==> config.mk <==
export PLATFORM = ihp-sg13g2
export DESIGN_NAME = seg7_scan_capture_flat
export DESIGN_NICKNAME = d
export VERILOG_FILES = /design/src/rtl/seg7_pkg.sv /design/src/rtl/seg7_scan_capture_if.sv /design/src/rtl/seg7_pattern_decode.sv /design/src/rtl/seg7_scan_capture.sv /design/src/flat_wrapper.sv
export SDC_FILE = /design/constraint.sdc
export NUM_CORES = 1
export LEC_CHECK = 0
export ABC_CLOCK_PERIOD_IN_PS = 2400
export BUFFER_PORTS_ARGS = -buffer_cell sg13g2_buf_2
export CELL_PAD_IN_SITES_DETAIL_PLACEMENT = 1
export CELL_PAD_IN_SITES_GLOBAL_PLACEMENT = 1
export CORE_MARGIN = 22
export CORE_UTILIZATION = 52
export DETAILED_ROUTE_END_ITERATION = 10
export PLACE_DENSITY_LB_ADDON = 0.1
export SKIP_CTS_REPAIR_TIMING = 1
export SLEW_MARGIN = 20
export SYNTH_ARGS = -nofsm -noshare
export SYNTH_HDL_FRONTEND = slang
export SYNTH_SLANG_ARGS = --single-unit
==> constraint.sdc <==
create_clock -name clk_i -period 2.4 [get_ports clk_i]
set_input_delay 0.72 -clock clk_i [delete_from_list [all_inputs] [get_ports clk_i]]
set_output_delay 0.72 -clock clk_i [all_outputs]
set_load 0.01 [all_outputs]
==> src/rtl/seg7_pkg.sv <==
// Shared types and constants for the 7-segment scan capture block.
// Segment patterns are active-low {g,f,e,d,c,b,a}.
package seg7_pkg;

  typedef logic [6:0] seg_t;
  typedef logic [1:0] state_t;

  localparam seg_t SEG_0     = 7'b1000000;
  localparam seg_t SEG_1     = 7'b1111001;
  localparam seg_t SEG_2     = 7'b0100100;
  localparam seg_t SEG_3     = 7'b0110000;
  localparam seg_t SEG_4     = 7'b0011001;
  localparam seg_t SEG_5     = 7'b0010010;
  localparam seg_t SEG_6     = 7'b0000010;
  localparam seg_t SEG_7     = 7'b1111000;
  localparam seg_t SEG_8     = 7'b0000000;
  localparam seg_t SEG_9     = 7'b0010000;
  localparam seg_t SEG_A     = 7'b0001000;
  localparam seg_t SEG_B     = 7'b0000011;
  localparam seg_t SEG_C     = 7'b1000110;
  localparam seg_t SEG_D     = 7'b0100001;
  localparam seg_t SEG_E     = 7'b0000110;
  localparam seg_t SEG_F     = 7'b0001110;
  localparam seg_t SEG_BLANK = 7'h7F;

  localparam state_t StIdle    = 2'd0;
  localparam state_t StCollect = 2'd1;
  localparam state_t StEmit    = 2'd2;

endpackage

==> src/rtl/seg7_scan_capture_if.sv <==
// Frame output channel: valid/ready handshake carrying one captured 16-bit word.
interface seg7_scan_capture_if;
  logic [15:0] frame_data;
  logic        frame_err;
  logic        frame_valid;
  logic        frame_ready;

  modport master (
    output frame_data,
    output frame_err,
    output frame_valid,
    input  frame_ready
  );

  modport slave (
    input  frame_data,
    input  frame_err,
    input  frame_valid,
    output frame_ready
  );
endinterface

==> src/rtl/seg7_pattern_decode.sv <==
// Combinational segment-pattern to hex-nibble decoder; known_o low for undecodable patterns.
module seg7_pattern_decode
  import seg7_pkg::*;
(
  input  seg_t       seg_i,
  output logic [3:0] nibble_o,
  output logic       known_o
);

  // Table lookup; anything off-table decodes to 0 with known_o cleared.
  always_comb begin
    nibble_o = 4'h0;
    known_o  = 1'b1;
    case (seg_i)
      SEG_0:   nibble_o = 4'h0;
      SEG_1:   nibble_o = 4'h1;
      SEG_2:   nibble_o = 4'h2;
      SEG_3:   nibble_o = 4'h3;
      SEG_4:   nibble_o = 4'h4;
      SEG_5:   nibble_o = 4'h5;
      SEG_6:   nibble_o = 4'h6;
      SEG_7:   nibble_o = 4'h7;
      SEG_8:   nibble_o = 4'h8;
      SEG_9:   nibble_o = 4'h9;
      SEG_A:   nibble_o = 4'hA;
      SEG_B:   nibble_o = 4'hB;
      SEG_C:   nibble_o = 4'hC;
      SEG_D:   nibble_o = 4'hD;
      SEG_E:   nibble_o = 4'hE;
      SEG_F:   nibble_o = 4'hF;
      default: known_o  = 1'b0;
    endcase
  end

endmodule

==> src/rtl/seg7_scan_capture.sv <==
// Captures a scanned 4-digit 7-segment display back into 16-bit frames.
// Define SEG7_CAP_SYNC_EN to add a 2-flop synchronizer on seg/an (asynchronous pins).
module seg7_scan_capture
  import seg7_pkg::*;
#(
  parameter int unsigned StableCycles  = 4,
  parameter int unsigned TimeoutCycles = 65536
) (
  input  logic                       clk_i,
  input  logic                       rst_ni,
  input  seg_t                       seg_i,
  input  logic [3:0]                 an_i,
  seg7_scan_capture_if.master        frame_o,
  output logic                       overrun_o,
  output logic                       stall_o
);

  localparam int unsigned CntW = $clog2(StableCycles + 1);
  localparam int unsigned TmoW = $clog2(TimeoutCycles + 1);
  localparam logic [CntW-1:0] CntMax    = CntW'(StableCycles - 1);
  localparam logic [CntW-1:0] CntAccept = CntW'(StableCycles - 2);
  localparam logic [TmoW-1:0] TmoMax    = TmoW'(TimeoutCycles);

  logic [10:0] cur;

`ifdef SEG7_CAP_SYNC_EN
  logic [10:0] sync1_q, sync2_q;

  // Two-flop synchronizer; resets to blank so no spurious digit is seen.
  always_ff @(posedge clk_i or negedge rst_ni) begin
    if (!rst_ni) begin
      sync1_q <= {4'hF, SEG_BLANK};
      sync2_q <= {4'hF, SEG_BLANK};
    end else begin
      sync1_q <= {an_i, seg_i};
      sync2_q <= sync1_q;
    end
  end
  assign cur = sync2_q;
`else
  assign cur = {an_i, seg_i};
`endif

  logic [10:0]      prev_q;
  logic [CntW-1:0]  cnt_q, cnt_d;
  logic [TmoW-1:0]  tmo_q, tmo_d;
  state_t           state_q, state_d;
  logic [3:0][3:0]  digits_q, digits_d;
  logic [3:0]       seen_q, seen_d, err_q, err_d;
  logic [15:0]      data_q, data_d;
  logic             ferr_q, ferr_d, fv_q, fv_d, ovr_q, ovr_d;

  logic       same, accept, an_ok, vaccept, known, stall_rise;
  logic [3:0] an_inv, nibble;
  logic [1:0] idx;

  seg7_pattern_decode u_decode (
    .seg_i    (cur[6:0]),
    .nibble_o (nibble),
    .known_o  (known)
  );

  // Accept fires once when the sample has been steady for StableCycles samples.
  always_comb begin
    same    = (cur == prev_q);
    accept  = same && (cnt_q == CntAccept);
    cnt_d   = !same ? '0 : (cnt_q == CntMax) ? cnt_q : cnt_q + 1'b1;
    an_inv  = ~cur[10:7];
    an_ok   = (an_inv != 4'h0) && ((an_inv & (an_inv - 4'd1)) == 4'h0);
    vaccept = accept && an_ok;
    case (an_inv)
      4'b0010: idx = 2'd1;
      4'b0100: idx = 2'd2;
      4'b1000: idx = 2'd3;
      default: idx = 2'd0;
    endcase
  end

  // Digit assembly, frame FSM, output slot and stall timer.
  always_comb begin
    state_d  = state_q;
    seen_d   = seen_q;
    err_d    = err_q;
    digits_d = digits_q;
    data_d   = data_q;
    ferr_d   = ferr_q;
    fv_d     = fv_q;
    ovr_d    = 1'b0;

    if (vaccept)              tmo_d = '0;
    else if (tmo_q != TmoMax) tmo_d = tmo_q + 1'b1;
    else                      tmo_d = tmo_q;
    stall_rise = (tmo_d == TmoMax) && (tmo_q != TmoMax);

    if (fv_q && frame_o.frame_ready) fv_d = 1'b0;

    case (state_q)
      StIdle:    if (vaccept) state_d = StCollect;
      StCollect: if (seen_q == 4'hF) state_d = StEmit;
      StEmit: begin
        state_d = vaccept ? StCollect : StIdle;
        seen_d  = '0;
        err_d   = '0;
        // A slot draining on this same edge counts as free.
        if (!fv_q || frame_o.frame_ready) begin
          data_d = digits_q;
          ferr_d = |err_q;
          fv_d   = 1'b1;
        end else begin
          ovr_d  = 1'b1;
        end
      end
      default:   state_d = StIdle;
    endcase

    if (vaccept) begin
      digits_d[idx] = known ? nibble : 4'h0;
      seen_d[idx]   = 1'b1;
      err_d[idx]    = !known;
    end

    if (stall_rise) begin
      seen_d  = '0;
      err_d   = '0;
      state_d = StIdle;
    end
  end

  // State registers.
  always_ff @(posedge clk_i or negedge rst_ni) begin
    if (!rst_ni) begin
      prev_q   <= {4'hF, SEG_BLANK};
      cnt_q    <= '0;
      tmo_q    <= '0;
      state_q  <= StIdle;
      digits_q <= '0;
      seen_q   <= '0;
      err_q    <= '0;
      data_q   <= '0;
      ferr_q   <= 1'b0;
      fv_q     <= 1'b0;
      ovr_q    <= 1'b0;
    end else begin
      prev_q   <= cur;
      cnt_q    <= cnt_d;
      tmo_q    <= tmo_d;
      state_q  <= state_d;
      digits_q <= digits_d;
      seen_q   <= seen_d;
      err_q    <= err_d;
      data_q   <= data_d;
      ferr_q   <= ferr_d;
      fv_q     <= fv_d;
      ovr_q    <= ovr_d;
    end
  end

  assign frame_o.frame_data  = data_q;
  assign frame_o.frame_err   = ferr_q;
  assign frame_o.frame_valid = fv_q;
  assign overrun_o           = ovr_q;
  assign stall_o             = (tmo_q == TmoMax);

endmodule

==> src/flat_wrapper.sv <==
// flat-port wrapper written by rule: the top's interface ports become plain ports
module seg7_scan_capture_flat import seg7_pkg::*;
#(
  parameter int unsigned StableCycles  = 4,
  parameter int unsigned TimeoutCycles = 65536
)
  (clk_i, rst_ni, seg_i, an_i, overrun_o, stall_o, frame_o_frame_data, frame_o_frame_err, frame_o_frame_valid, frame_o_frame_ready);
  seg7_scan_capture_if frame_o_i ();
  input  logic clk_i;
  input  logic rst_ni;
  input  seg_t seg_i;
  input  logic [3:0] an_i;
  output logic overrun_o;
  output logic stall_o;
  output wire logic [$bits(frame_o_i.frame_data)-1:0] frame_o_frame_data;
  output wire logic [$bits(frame_o_i.frame_err)-1:0] frame_o_frame_err;
  output wire logic [$bits(frame_o_i.frame_valid)-1:0] frame_o_frame_valid;
  input wire logic [$bits(frame_o_i.frame_ready)-1:0] frame_o_frame_ready;
  assign frame_o_frame_data = frame_o_i.frame_data;
  assign frame_o_frame_err = frame_o_i.frame_err;
  assign frame_o_frame_valid = frame_o_i.frame_valid;
  assign frame_o_i.frame_ready = frame_o_frame_ready;
  seg7_scan_capture #(.StableCycles(StableCycles), .TimeoutCycles(TimeoutCycles)) u_core (.clk_i(clk_i), .rst_ni(rst_ni), .seg_i(seg_i), .an_i(an_i), .frame_o(frame_o_i), .overrun_o(overrun_o), .stall_o(stall_o));
endmodule
==> ihp-sg13g2_excerpts/config.mk <==
# Some lines of ihp-sg13g2/config.mk
# A value set with ?= is a default, which the design's own settings replace.
export DONT_USE_CELLS += \
sg13g2_lgcp_1 \
sg13g2_sighold \
sg13g2_slgcp_1 \
sg13g2_dfrbp_2
export IO_PLACER_V ?= Metal2
export IO_PLACER_H ?= Metal3
export MIN_ROUTING_LAYER    ?= Metal2
export MAX_ROUTING_LAYER    ?= Metal5
==> ihp-sg13g2_excerpts/tech.lef <==
# Some lines of ihp-sg13g2/lef/sg13g2_tech.lef
LAYER Metal2
  TYPE ROUTING ;
  DIRECTION VERTICAL ;
  PITCH 0.48 ;
  WIDTH 0.20 ;
END Metal2
LAYER Metal3
  TYPE ROUTING ;
  DIRECTION HORIZONTAL ;
  PITCH 0.42 ;
  WIDTH 0.20 ;
END Metal3
LAYER Metal4
  TYPE ROUTING ;
  DIRECTION VERTICAL ;
  PITCH 0.48 ;
  WIDTH 0.20 ;
END Metal4
LAYER Metal5
  TYPE ROUTING ;
  DIRECTION HORIZONTAL ;
  PITCH 0.42 ;
  WIDTH 0.20 ;
END Metal5
# Some lines of ihp-sg13g2/lef/sg13g2_stdcell.lef
SITE CoreSite
  CLASS CORE ;
  SIZE 0.48 BY 3.78 ;
END CoreSite
==> ihp-sg13g2_excerpts/setRC.tcl <==
# Some lines of ihp-sg13g2/setRC.tcl
# kohm/um and pF/um, for estimates until the routed wires are extracted.
set_layer_rc -layer Metal2 -resistance 2.53519E-03 -capacitance 1.69121E-04
set_layer_rc -layer Metal3 -resistance 1.54329E-03 -capacitance 1.82832E-04
set_layer_rc -layer Metal4 -resistance 6.31424E-04 -capacitance 1.66454E-04
set_layer_rc -layer Metal5 -resistance 6.84051E-04 -capacitance 8.57431E-05
set_wire_rc -signal -resistance 2.07259E-03 -capacitance 1.73072E-04
set_wire_rc -clock -resistance 2.48603E-03 -capacitance 1.44812E-04
==> ihp-sg13g2_excerpts/cells.lib <==
/* An excerpt, not the whole library; the values are those that the flow read. It holds, for a
   selection of cell families, the type with the most total area after synthesis (run 1). Some cells
   of the worst setup path after layout (run 1) are included. Some of that path's arcs have their
   delay table, in full. The other tables are samples, cut to their first index points. Other cells,
   attributes and tables are omitted. */
/* ihp-sg13g2/lib/sg13g2_stdcell_typ_1p20V_25C.lib */
library (sg13g2_stdcell_typ_1p20V_25C) {
  delay_model : table_lookup;
  capacitive_load_unit (1,pf);
  leakage_power_unit : "1pW";
  time_unit : "1ns";
  voltage_unit : "1V";
  nom_temperature : 25;
  nom_voltage : 1.2;
  operating_conditions (sg13g2_stdcell_typ_1p20V_25C) {
    process : 1;
    temperature : 25;
    voltage : 1.2;
  }
  power_lut_template (POWER_7x7ds1) {
    variable_1 : input_transition_time;
    variable_2 : total_output_net_capacitance;
  }
  lu_table_template (TIMING_DELAY_7x7ds1) {
    variable_1 : input_net_transition;
    variable_2 : total_output_net_capacitance;
  }
  power_lut_template (passive_POWER_7x1ds1) {
    variable_1 : input_transition_time;
  }
  cell (sg13g2_dfrbpq_1) {
    area : 48.9888;
    cell_leakage_power : 510.516;
    pin (Q) {
      direction : "output";
      function : "IQ";
      max_capacitance : 0.3;
    }
    pin (CLK) {
      direction : "input";
      capacitance : 0.00276968;
      internal_power () {
        rise_power (passive_POWER_7x1ds1) {
          index_1 ("0.0186, 0.0966, 0.174");
          values ( \
            "0.0110468, 0.0106605, 0.0106869" \
          );
        }
      }
    }
    pin (D) {
      direction : "input";
      capacitance : 0.00141962;
    }
    pin (RESET_B) {
      direction : "input";
      capacitance : 0.00508666;
    }
    ff (IQ,IQN) {
      clear : "RESET_B'";
      clocked_on : "CLK";
      next_state : "D";
    }
  }
  cell (sg13g2_mux2_1) {
    area : 18.144;
    cell_leakage_power : 246.339;
    pin (X) {
      direction : "output";
      function : "(!S*A0)+(S*A1)";
      max_capacitance : 0.3;
      internal_power () {
        related_pin : "S";
        rise_power (POWER_7x7ds1) {
          index_1 ("0.0186, 0.0966, 0.174");
          index_2 ("0.001, 0.0234");
          values ( \
            "0.00907677, 0.00945737", \
            "0.00898543, 0.00934673", \
            "0.00895423, 0.00924473" \
          );
        }
      }
    }
    pin (A0) {
      direction : "input";
      capacitance : 0.00278055;
    }
    pin (A1) {
      direction : "input";
      capacitance : 0.00288461;
    }
    pin (S) {
      direction : "input";
      capacitance : 0.00505031;
    }
  }
  cell (sg13g2_nand4_1) {
    area : 10.8864;
    pin (Y) {
      direction : "output";
      function : "!(A*B*C*D)";
      max_capacitance : 0.3;
      timing () {
        related_pin : "D";
        timing_sense : negative_unate;
        timing_type : combinational;
        cell_fall (TIMING_DELAY_7x7ds1) {
          index_1 ("0.0186, 0.0966, 0.174, 0.3294, 0.6408, 1.263, 2.5074");
          index_2 ("0.001, 0.0234, 0.039, 0.0648, 0.108, 0.18, 0.3");
          values ( \
            "0.0829563, 0.26089, 0.383439, 0.585524, 0.924268, 1.4886, 2.429", \
            "0.108794, 0.289985, 0.412895, 0.615797, 0.954387, 1.51909, 2.45905", \
            "0.1265, 0.313436, 0.436884, 0.639755, 0.978807, 1.54337, 2.48389", \
            "0.15249, 0.354015, 0.480567, 0.684932, 1.02435, 1.58912, 2.53059", \
            "0.187634, 0.422377, 0.557601, 0.77073, 1.11463, 1.68012, 2.62139", \
            "0.228723, 0.531543, 0.685669, 0.918641, 1.28188, 1.86062, 2.80524", \
            "0.284925, 0.693449, 0.885356, 1.15815, 1.56272, 2.18255, 3.1595" \
          );
        }
      }
    }
    pin (A) {
      direction : "input";
      capacitance : 0.00287103;
    }
    pin (B) {
      direction : "input";
      capacitance : 0.00301034;
    }
    pin (C) {
      direction : "input";
      capacitance : 0.00302907;
    }
    pin (D) {
      direction : "input";
      capacitance : 0.00299934;
    }
  }
  cell (sg13g2_nor4_1) {
    area : 10.8864;
    pin (Y) {
      direction : "output";
      function : "!(A+B+C+D)";
      max_capacitance : 0.3;
      timing () {
        related_pin : "A";
        timing_sense : negative_unate;
        timing_type : combinational;
        cell_rise (TIMING_DELAY_7x7ds1) {
          index_1 ("0.0186, 0.0966, 0.174, 0.3294, 0.6408, 1.263, 2.5074");
          index_2 ("0.001, 0.0234, 0.039, 0.0648, 0.108, 0.18, 0.3");
          values ( \
            "0.11587, 0.382602, 0.56597, 0.868755, 1.37557, 2.22015, 3.62772", \
            "0.141161, 0.408673, 0.592505, 0.895954, 1.40331, 2.24826, 3.6561", \
            "0.158012, 0.427982, 0.612178, 0.915749, 1.42368, 2.26837, 3.67606", \
            "0.18102, 0.462158, 0.646941, 0.950795, 1.46273, 2.30383, 3.71338", \
            "0.208862, 0.519243, 0.710474, 1.01744, 1.52613, 2.37165, 3.78028", \
            "0.236476, 0.607658, 0.814623, 1.13724, 1.65633, 2.50466, 3.91235", \
            "0.267911, 0.735866, 0.97832, 1.33281, 1.88841, 2.76148, 4.1777" \
          );
        }
      }
    }
    pin (A) {
      direction : "input";
      capacitance : 0.00298675;
    }
    pin (B) {
      direction : "input";
      capacitance : 0.003003;
    }
    pin (C) {
      direction : "input";
      capacitance : 0.00297233;
    }
    pin (D) {
      direction : "input";
      capacitance : 0.00283259;
    }
  }
  cell (sg13g2_xor2_1) {
    area : 14.5152;
    cell_leakage_power : 184.817;
    pin (X) {
      direction : "output";
      function : "(A^B)";
      max_capacitance : 0.3;
    }
    pin (A) {
      direction : "input";
      capacitance : 0.00574527;
    }
    pin (B) {
      direction : "input";
      capacitance : 0.00513561;
    }
  }
}
### Use of the excerpt's cells after synthesis (run 1)

Cells by type:

| cell | number | area (sq um) |
|---|---|---|
| dfrbpq_1 | 76 | 3723.1 |
| mux2_1 | 35 | 635.0 |
| xor2_1 | 21 | 304.8 |
| nor4_1 | 10 | 108.9 |
| nand4_1 | 9 | 98.0 |
| other types (23) | 170 | 1580.1 |
| total | 321 | 6450.0 |

### Cell delays on the worst setup path of the routed design (run 1)

With extracted wires. A load is pins plus wire; the timer also models wire resistance, so a delay can differ from the table's value at that load.

| start of the path | value |
|---|---|
| path kind | register -> output |
| clock arrival at the launching flip-flop | 0.3331 ns |

Arcs:

| cell | pins | edge in and out | input wire delay (ns) | input slew (ns) | fanout | load (pF) | arc delay (ns) | arrival at the output (ns) |
|---|---|---|---|---|---|---|---|---|
| dfrbpq_1 | CLK -> Q | rise -> fall | 0.0000 | 0.0327 | 5 | 0.0219 | 0.2122 | 0.5454 |
| nor4_1 | A -> Y | fall -> rise | 0.0002 | 0.0749 | 1 | 0.0058 | 0.1920 | 0.7376 |
| nand4_1 | D -> Y | rise -> fall | 0.0001 | 0.1590 | 1 | 0.0048 | 0.1544 | 0.8920 |
| nor4_1 | D -> Y | fall -> rise | 0.0000 | 0.1000 | 2 | 0.0076 | 0.1766 | 1.0687 |
| buf_2 | A -> X | rise -> rise | 0.0001 | 0.1940 | 1 | 0.0136 | 0.1422 | 1.2110 |

| at the end point | value |
|---|---|
| arrival time | 1.2112 ns |
| required time | 1.6800 ns |
| path slack | 0.4688 ns |

==> results of run 1 <==
-- Yosys cell counts --
library cell | count | area (um^2)
mux2_1 | 35 | 635
inv_1 | 15 | 81.6
a22oi_1 | 6 | 65.1
and4_1 | 1 | 14.5
dfrbpq_1 | 76 | 3720
buf_4 | 1 | 14.5
or2_1 | 7 | 63.5
and2_1 | 3 | 27.2
xnor2_1 | 8 | 116
nand3b_1 | 4 | 50.8
nand2_1 | 21 | 152
nand2b_1 | 3 | 27.2
nor3_1 | 6 | 54.4
nor4_1 | 10 | 109
buf_1 | 5 | 36.3
nor2_1 | 34 | 247
nand2_2 | 1 | 10.9
buf_8 | 4 | 94.3
buf_2 | 2 | 18.1
o21ai_1 | 11 | 99.8
xor2_1 | 21 | 305
nor3_2 | 4 | 65.3
nor4_2 | 2 | 43.5
nand4_1 | 9 | 98.0
a21oi_1 | 10 | 90.7
nand3_1 | 16 | 145
or3_1 | 2 | 25.4
nor2b_1 | 4 | 36.3
-- per-layer routing --
metal   vias to the layer above  track usage (%)
Metal5                        -                0
Metal4                        0                0
Metal3                       39             9.80
Metal2                     1101             16.2
Metal1                     1294                -
-- flip-flops by register name, indices dropped and copies added, names as in the netlist --
| name | cells |
|---|---|
| u_core.tmo_q | 17 |
| u_core.digits_q | 16 |
| u_core.frame_o.frame_data | 16 |
| u_core.prev_q | 11 |
| u_core.err_q | 4 |
| u_core.seen_q | 4 |
| u_core.cnt_q | 3 |
| u_core.state_q | 2 |
| u_core.frame_o.frame_err | 1 |
| u_core.frame_o.frame_valid | 1 |
| u_core.overrun_o | 1 |
-- worst register-to-register path, delay by kind of cell, from the launching register on --
kind	cells	stage delay, ns
flip-flops	1	0.24
buffers and inverters	1	0.17
AND/OR/NAND/NOR	6	1.03
-- layout make-up --
type	count	area share, %
Clock buffer	17	5.46
Clock inverter	4	0.303
Inverter	15	1.14
Multi-Input combinational cell	218	34.6
Sequential cell	76	51.9
Timing Repair Buffer	55	6.62
-- through the flow --
stage	hold WS, ns	worst slack [ns]	std cells	cell area [um^2]	total power [uW]
floorplan	0.257	0.541	321	6450	1910
global placement	0.275	0.324	364	6760	1960
detailed placement	0.281	0.272	364	6760	1960
CTS	0.289	0.445	385	7180	2800
global route	0.303	0.319	385	7180	2870
finish	0.284	0.469	385	7180	2780
-- worst min-delay path by stage --
| stage | endpoint | from | cells past startpoint | slack, ns |
|---|---|---|---|---|
| 5_1_grt | u_core.cnt_q[2]$_DFFE_PN0P_ | u_core.cnt_q[2]$_DFFE_PN0P_ | 2 | 0.30 |
| 4_1_cts | u_core.cnt_q[2]$_DFFE_PN0P_ | u_core.cnt_q[2]$_DFFE_PN0P_ | 2 | 0.29 |
| 3_5_place_dp | u_core.cnt_q[2]$_DFFE_PN0P_ | u_core.cnt_q[2]$_DFFE_PN0P_ | 2 | 0.28 |
| 3_3_place_gp | u_core.frame_o.frame_err$_DFFE_PN0P_ | u_core.frame_o.frame_err$_DFFE_PN0P_ | 2 | 0.27 |
| 6_report | u_core.cnt_q[2]$_DFFE_PN0P_ | u_core.cnt_q[2]$_DFFE_PN0P_ | 2 | 0.28 |
| 2_1_floorplan | u_core.cnt_q[2]$_DFFE_PN0P_ | u_core.cnt_q[2]$_DFFE_PN0P_ | 2 | 0.26 |
-- kinds of logic after synthesis --
logic type | Yosys count | share of synthesized area [%]
xor gates and xnor gates | 29 | 6.53
DFF | 76 | 57.7
muxes | 35 | 9.85
and+or+nand+nor | 127 | 18.1
buffers and inverters | 27 | 3.80
AOI/OAI and AO/OA | 27 | 3.96
-- power by group through the flow --
stage | combinational, uW | sequential [uW] | clock, uW
final | 127 | 1820 | 840
after CTS | 128 | 1820 | 858
after floorplan | 84.8 | 1830 | 0
after global routing | 144 | 1820 | 903
after detailed placement | 127 | 1840 | 0
after global placement | 123 | 1830 | 0
==> flow_summary.yaml, run 1 <==
worst_setup_path:
  reg2reg_slack_ns: 0.85
  regToRegStartpoint: "u_core.tmo_q[0]$_DFF_PN0_"
  critPathSlowestCell: "dfrbpq_1"
  cp_top_family: "simple AND/OR/NAND/NOR gates"
  arrival_ns: 1.21
  r2r-end: "u_core.state_q[1]$_DFFE_PN0P_"
  critPathLaunch: "u_core.tmo_q[9]$_DFF_PN0_"
  crit_path_end: "stall_o"
  crit_type: "register to output pin"
  cp.depth: 4
  critPathMaxFanout: 5
  end_kind: "output pin"
  cp_cell_sequence: "nor4_1, nand4_1, nor4_1, buf_2"
  worstPathRequired_ns: 1.68
  reg2regPathDepth: 7
  slowest_delay_ns: 0.21
  cpMostUsedCell: "nor4_1"
  worstSetupStartpointType: "register"
  crit_buf_inv: 1
pwr:
  share_seq_of_total_power_pct: 65.3
  combPwrFrac_pct: 4.6
  clockPowerShare_pct: 30.2
  leakage_uw: 0.320
  power_switching_uw: 443
  ir_drop_v: 0.00597
  powerDensity_nw_per_um2: 388
  power.internal_uw: 2340
  switching_share_pct: 15.9
floorplanning:
  initial_core_util_pct: 53.1
  die_h_um: 155
  io_pins: 34
  die_w_um: 155
  coreArea_um2: 12200
  tap_cells: 0
  rows: 29
  die_area_um2: 24100
global_route:
  grt_antenna_before_repair: 0
  grt_start_max_net_pins: 17
  grt_overflow_total: 0
  grt_pass1_wl_mm: 17.0
  first_global_vias: 2645
  grt_use_total_pct: 6.31
clocking:
  cts_root_buffer: "buf_4"
  cts_tree: "done"
  htree_levels: 4
  insertion_delay_ns: 0.34
  numCtsBuffers: 17
  clock-sinks: 76
  clockBufferDepth: 2
  clk_pin_slew_worst_paths_ns: 0.03
yosys:
  yosysUniqueCellTypes: 28
  post_synth.cell_area_avg_um2: 20.1
  yosysSeqAreaShare_pct: 57.7
  ys_ff_latch: 76
  ys_warn_count: 1
  syn_inst: 321
  syn-cell-area_um2: 6450
  synth_nets: 335
routing:
  dr_total_vias: 2434
  route.metal4.wl_um: 243
  detail_route.vias_per_cell: 6.32
  ant_nets: 0
  wl_per_cell_um: 27.0
  wirelength_metal2_mm: 5.64
  first_pass_iters: 4
  drc: 0
  drt_iter0_markers: 127
  drt-total-wl_mm: 10.4
  dr_wl_metal3_mm: 4.52
  top_layer_used: "Metal4"
timing:
  worst_slew_pin_slew_ns: 0.385
  fmax_ghz: 0.518
  min_period_over_period_pct: 80.5
  final_hold_viol_count: 0
  rsz0062_at_grt: "false"
  relSlewSlack_pct: 84.6
  skew_ns: 0.00575
  finalSetupTns_ns: 0
  period_minus_slack_ns: 1.93
  maxSlewViolCount: 0
  drv_fanout: 1
  setup_viol: 0
placed_design:
  place.gp.congestion: 0.491
  port_buffers: 33
  dp_hpwl_mm: 8.01
layout:
  layout_common_cells: "dfrbpq_1 (76), mux2_1 (35), nor2_1 (34), buf_2 (33)"
  fillerInstances: 732
  syn_to_final_growth_pct: 11.3
  final_core_utilization_pct: 59.0
  final_nets: 397
  diodes: 0
  regArea_um2: 3720
  layout_commonest_cell: "dfrbpq_1"
  multi_input_area_um2: 2480
  drive_gt1_share_pct: 15.1
run_status:
  outcome: "complete, but fails checks"
  violations: "fanout limit"
min_path:
  hold_class: "register to register"
run:
  drv_cap: 0
No activity file was read; power rests on OpenSTA's default activity.
==> inputs of run 2 (changes only) <==
- ABC_CLOCK_PERIOD_IN_PS: 2400 -> 1930
- CORE_UTILIZATION: 52 -> 49
- clock period: 2.4 -> 1.93 ns (I/O delays scaled with it)
==> flow_summary.yaml, run 2 (same netlist as run 1, synthesis figures left out) <==
global_route:
  grtUsagemetal2_pct: 15.8
  grt_start_max_net_pins: 17
  metal3_usage_pct: 9.60
  grt_overflow_total: 0
  grt_busiest_layer: "Metal2"
  grt_use_total_pct: 6.18
  grt_antenna_before_repair: 0
  grtUsagemetal4_pct: 0.0358
  grt_pass1_wl_mm: 17.7
  first_global_vias: 2733
timing:
  setup_viol: 0
  relSlewSlack_pct: 87.4
  skew_ns: 0.00369
  rsz0062_at_grt: "false"
  fmax_ghz: 0.577
  period_minus_slack_ns: 1.73
  worst_slew_pin_slew_ns: 0.316
  finalSetupTns_ns: 0
  final_hold_viol_count: 0
  drv_fanout: 1
  maxSlewViolCount: 0
  min_period_over_period_pct: 89.8
worst_setup_path:
  arrival_ns: 1.15
  critPathMaxFanout: 5
  reg2regPathDepth: 7
  worstSetupStartpointType: "register"
  worstPathRequired_ns: 1.35
  end_kind: "output pin"
  crit_type: "register to output pin"
clocking:
  insertion_delay_ns: 0.34
  htree_levels: 4
  numCtsBuffers: 17
  cts_tree: "done"
  cts_root_buffer: "buf_4"
  clk_pin_slew_worst_paths_ns: 0.03
  clock-sinks: 76
  clockBufferDepth: 2
routing:
  drt-total-wl_mm: 10.9
  drc: 0
  drt_iter0_markers: 102
  ant_nets: 0
  wl_per_cell_um: 27.6
  dr_total_vias: 2467
  detail_route.vias_per_cell: 6.25
  first_pass_iters: 4
layout:
  layout_commonest_cell: "dfrbpq_1"
  final_nets: 407
  final_core_utilization_pct: 56.0
  diodes: 0
  layout_common_cells: "dfrbpq_1 (76), buf_2 (39), mux2_1 (35), nor2_1 (34), buf_1 (26)"
  regArea_um2: 3720
  multi_input_area_um2: 2490
  fin_area_um2: 7250
  largest_reg_flops: 17
  drive_gt1_share_pct: 16.2
  syn_to_final_growth_pct: 12.5
  top_register: "u_core.tmo_q"
  fillerInstances: 787
min_path:
  min_path_cells: 2
  hold_class: "register to register"
pwr:
  total_power_uw: 3470
  powerDensity_nw_per_um2: 478
  ir_drop_v: 0.00393
  leakage_uw: 0.365
floorplanning:
  io_pins: 34
  die_w_um: 159
  initial_core_util_pct: 49.8
  rows: 30
  tap_cells: 0
  coreArea_um2: 13000
  die_area_um2: 25200
  die_h_um: 159
placed_design:
  dp_hpwl_mm: 8.30
  port_buffers: 33
  place.gp.congestion: 0.492
  placed_cell_area_um2: 6830
run_status:
  outcome: "complete, but fails checks"
  violations: "fanout limit"
run:
  drv_cap: 0
run 2: cell count changes in the layout (fill, tap and decap cells not counted):
cell    delta
nor4_2     +1
buf_1      +5
nor4_1     -1
buf_2      +6
buf_8      -1
run 2: routing by layer:
layer   part of all wire (%)  wire, um
Metal2                    55      6010
Metal3                    44      4790
Metal4                  0.85        93
Metal5                     0         0
run 2: worst max-delay path: stages (launching register included):
cell	delay, ns
dfrbpq_1	0.21
nor4_1	0.19
nand4_1	0.17
nor4_2	0.13
buf_2	0.12
run 2: layout make-up:
type                            count  area share [%]
Clock buffer                       17            5.40
Clock inverter                      4           0.300
Inverter                           15            1.13
Multi-Input combinational cell    218            34.4
Sequential cell                    76            51.3
Timing Repair Buffer               65            7.48
run 2: worst paths after layout:
check,slack [ns],startpoint,end
max in group asynchronous,0.96,rst_ni,u_core.cnt_q[1]$_DFFE_PN0P_
setup reg to reg,0.40,u_core.tmo_q[0]$_DFF_PN0_,u_core.seen_q[3]$_DFF_PN0_
setup / recovery,0.20,u_core.tmo_q[9]$_DFF_PN0_,stall_o
hold reg to reg,0.29,u_core.frame_o.frame_err$_DFFE_PN0P_,u_core.frame_o.frame_err$_DFFE_PN0P_
hold / removal,0.29,u_core.frame_o.frame_err$_DFFE_PN0P_,u_core.frame_o.frame_err$_DFFE_PN0P_
min in group asynchronous,0.50,rst_ni,u_core.frame_o.frame_data[8]$_DFFE_PN0P_
run 2: power by group:
group	internal, uW	switching [uW]
Combinational	67.5	95.5
Clock	631	415
Sequential	2210	43.9
Total	2910	554
run 2: per-stage QoR:
stage	hold slack, ns	setup WS [ns]	std cells
2_1_floorplan	0.257	0.212	321
3_3_place_gp	0.275	0.0925	374
3_5_place_dp	0.280	0.0530	374
4_1_cts	0.292	0.0983	395
5_1_grt	0.312	0.0505	395
6_report	0.290	0.197	395
==> inputs of run 3 (changes only) <==
- MAX_ROUTING_LAYER: not set -> Metal4
- SYNTH_HIERARCHICAL: not set -> 1
==> flow_summary.yaml, run 3 <==
layout:
  largest_reg_flops: 17
  final_core_utilization_pct: 57.1
  fillerInstances: 820
  final_nets: 429
  layout_commonest_cell: "dfrbpq_1"
  diodes: 0
  drive_gt1_share_pct: 16.1
  top_register: "u_core/tmo_q"
  syn_to_final_growth_pct: 13.7
  layout_common_cells: "dfrbpq_1 (76), buf_2 (37), mux2_1 (36), nor2_1 (35), buf_1 (34)"
run:
  drv_cap: 0
yosys:
  post_synth.cell_area_avg_um2: 19.6
  synth_nets: 350
  ys_warn_count: 5
  syn_inst: 336
  synth_flop_cell: "dfrbpq_1"
  ys_ff_latch: 76
  synthTopCellsByCount: "dfrbpq_1 (76), mux2_1 (36), nor2_1 (35)"
  synthTopCellsByArea: "dfrbpq_1 (56%), mux2_1 (9.9%), xnor2_1 (4.8%)"
  synth_area_leader_cell: "dfrbpq_1"
  yosysSeqAreaShare_pct: 56.5
  syn-cell-area_um2: 6590
  synth_top_cell_area_share_pct: 56.5
  synth_most_common_cell: "dfrbpq_1"
  yosysUniqueCellTypes: 33
routing:
  ant_nets: 0
  dr_wl_metal3_mm: 4.87
  first_pass_iters: 4
  drc: 0
  detail_route.vias_per_cell: 6.11
  wl_per_cell_um: 26.0
  dr_total_vias: 2546
  drt-total-wl_mm: 10.8
  route.metal4.wl_um: 33
  wirelength_metal2_mm: 5.92
  drt_iter0_markers: 126
clocking:
  cts_root_buffer: "buf_4"
  clk_pin_slew_worst_paths_ns: 0.03
  htree_levels: 4
  insertion_delay_ns: 0.32
  clockBufferDepth: 2
  numCtsBuffers: 17
  clock-sinks: 76
  cts_tree: "done"
global_route:
  metal3_usage_pct: 9.73
  grt_overflow_total: 0
  first_global_vias: 2800
  grt_pass1_wl_mm: 17.8
  grt_busiest_layer: "Metal2"
  grtUsagemetal4_pct: 0
  grt_use_total_pct: 8.48
  grt_antenna_before_repair: 0
  grt_start_max_net_pins: 17
  grtUsagemetal2_pct: 15.3
floorplanning:
  die_h_um: 160
  tap_cells: 0
  coreArea_um2: 13100
  die_area_um2: 25600
  io_pins: 34
  rows: 30
  die_w_um: 160
  initial_core_util_pct: 50.2
worst_setup_path:
  critPathMaxFanout: 6
  regToRegStartpoint: "u_core/tmo_q[2]$_DFF_PN0_"
  worstPathRequired_ns: 1.35
  worstSetupStartpointType: "register"
  arrival_ns: 1.25
  end_kind: "output pin"
  crit_type: "register to output pin"
  critPathLaunch: "u_core/tmo_q[0]$_DFF_PN0_"
timing:
  fmax_ghz: 0.547
  drv_fanout: 1
  maxSlewViolCount: 0
  final_hold_viol_count: 0
  relSlewSlack_pct: 82.9
  period_minus_slack_ns: 1.83
  skew_ns: 0.00253
  min_period_over_period_pct: 94.7
  worst_slew_pin_slew_ns: 0.429
  finalSetupTns_ns: 0
  setup_viol: 0
placed_design:
  dp_hpwl_mm: 8.36
  port_buffers: 33
  place.gp.congestion: 0.632
min_path:
  hold_class: "register to register"
  min_from: "u_core/cnt_q[2]$_DFFE_PN0P_"
run_status:
  outcome: "complete, but fails checks"
  violations: "fanout limit"
pwr:
  powerDensity_nw_per_um2: 435
  ir_drop_v: 0.00799
  leakage_uw: 0.358
-- run 3: cell types whose count changed after synthesis, moves of 4 or more --
| cell | before | now |
|---|---|---|
| or2_1 | 7 | 1 |
| inv_1 | 15 | 19 |
| nor4_1 | 10 | 15 |
| xnor2_1 | 8 | 22 |
| nand3_1 | 16 | 11 |
| and2_1 | 3 | 7 |
| xor2_1 | 21 | 6 |
| nand2b_1 | 3 | 11 |
| a22oi_1 | 6 | 1 |
-- run 3: cells by family (layout without fill, tap and decap cells) --
family                 after synthesis  after routing  share of synthesized area (%)
AO/OA/AOI/OAI                       22             22                           3.19
XOR/XNOR                            28             28                           6.17
buffers and inverters               31            112                           3.55
flip-flops                          76             76                           56.5
multiplexers                        37             37                           10.2
AND/OR/NAND/NOR                    142            142                           20.4
-- run 3: layout make-up --
type	count	area, um^2	share of cell area, %
inverter	19	103	1.38
clock buffer	17	392	5.23
sequential	76	3720	49.7
multi-input combinational	229	2650	35.3
clock inverter	4	21.8	0.291
timing repair buffer	72	606	8.09
-- run 3: where the power goes --
group,internal [uW],total (uW),switching [uW]
clock network,629,1030,396
registers,2120,2130,2.65
logic,39.5,108,68.6
-- run 3: worst paths after layout --
kind | endpoint | cells after the start | slack [ns]
worst min register to register | u_core/cnt_q[2]$_DFFE_PN0P_ | 2 | 0.28
min in group asynchronous | u_core/state_q[1]$_DFFE_PN0P_ | 1 | 0.48
worst min-delay path | u_core/cnt_q[2]$_DFFE_PN0P_ | 2 | 0.28
worst max register to register | u_core/err_q[0]$_DFF_PN0_ | 6 | 0.51
max in group asynchronous | u_core/digits_q[15]$_DFFE_PN0P_ | 3 | 0.92
worst max-delay path | stall_o | 4 | 0.10
-- run 3: critical path: stages (launching register included) --
cell      delay (ns)
dfrbpq_1        0.22
nor4_1          0.22
nand4_1         0.18
nor4_2          0.17
buf_2           0.13
-- run 3: metrics by stage --
stage / std cells / setup WS (ns) / hold WS, ns / area [um^2] / total power [uW]
6_report: 417 / 0.103 / 0.280 / 7490 / 3260
5_1_grt: 417 / -0.0187 / 0.304 / 7490 / 3350
4_1_cts: 417 / 0.0422 / 0.285 / 7480 / 3280
3_5_place_dp: 396 / 0.0700 / 0.277 / 7070 / 2260
3_3_place_gp: 396 / 0.113 / 0.271 / 7070 / 2250
2_1_floorplan: 336 / 0.371 / 0.257 / 6590 / 2200
-- run 3: layer usage --
layer,share of wire [%],vias to the layer above
Metal5,0,-
Metal3,45,11
Metal1,-,1383
Metal4,0.30,0
Metal2,55,1152
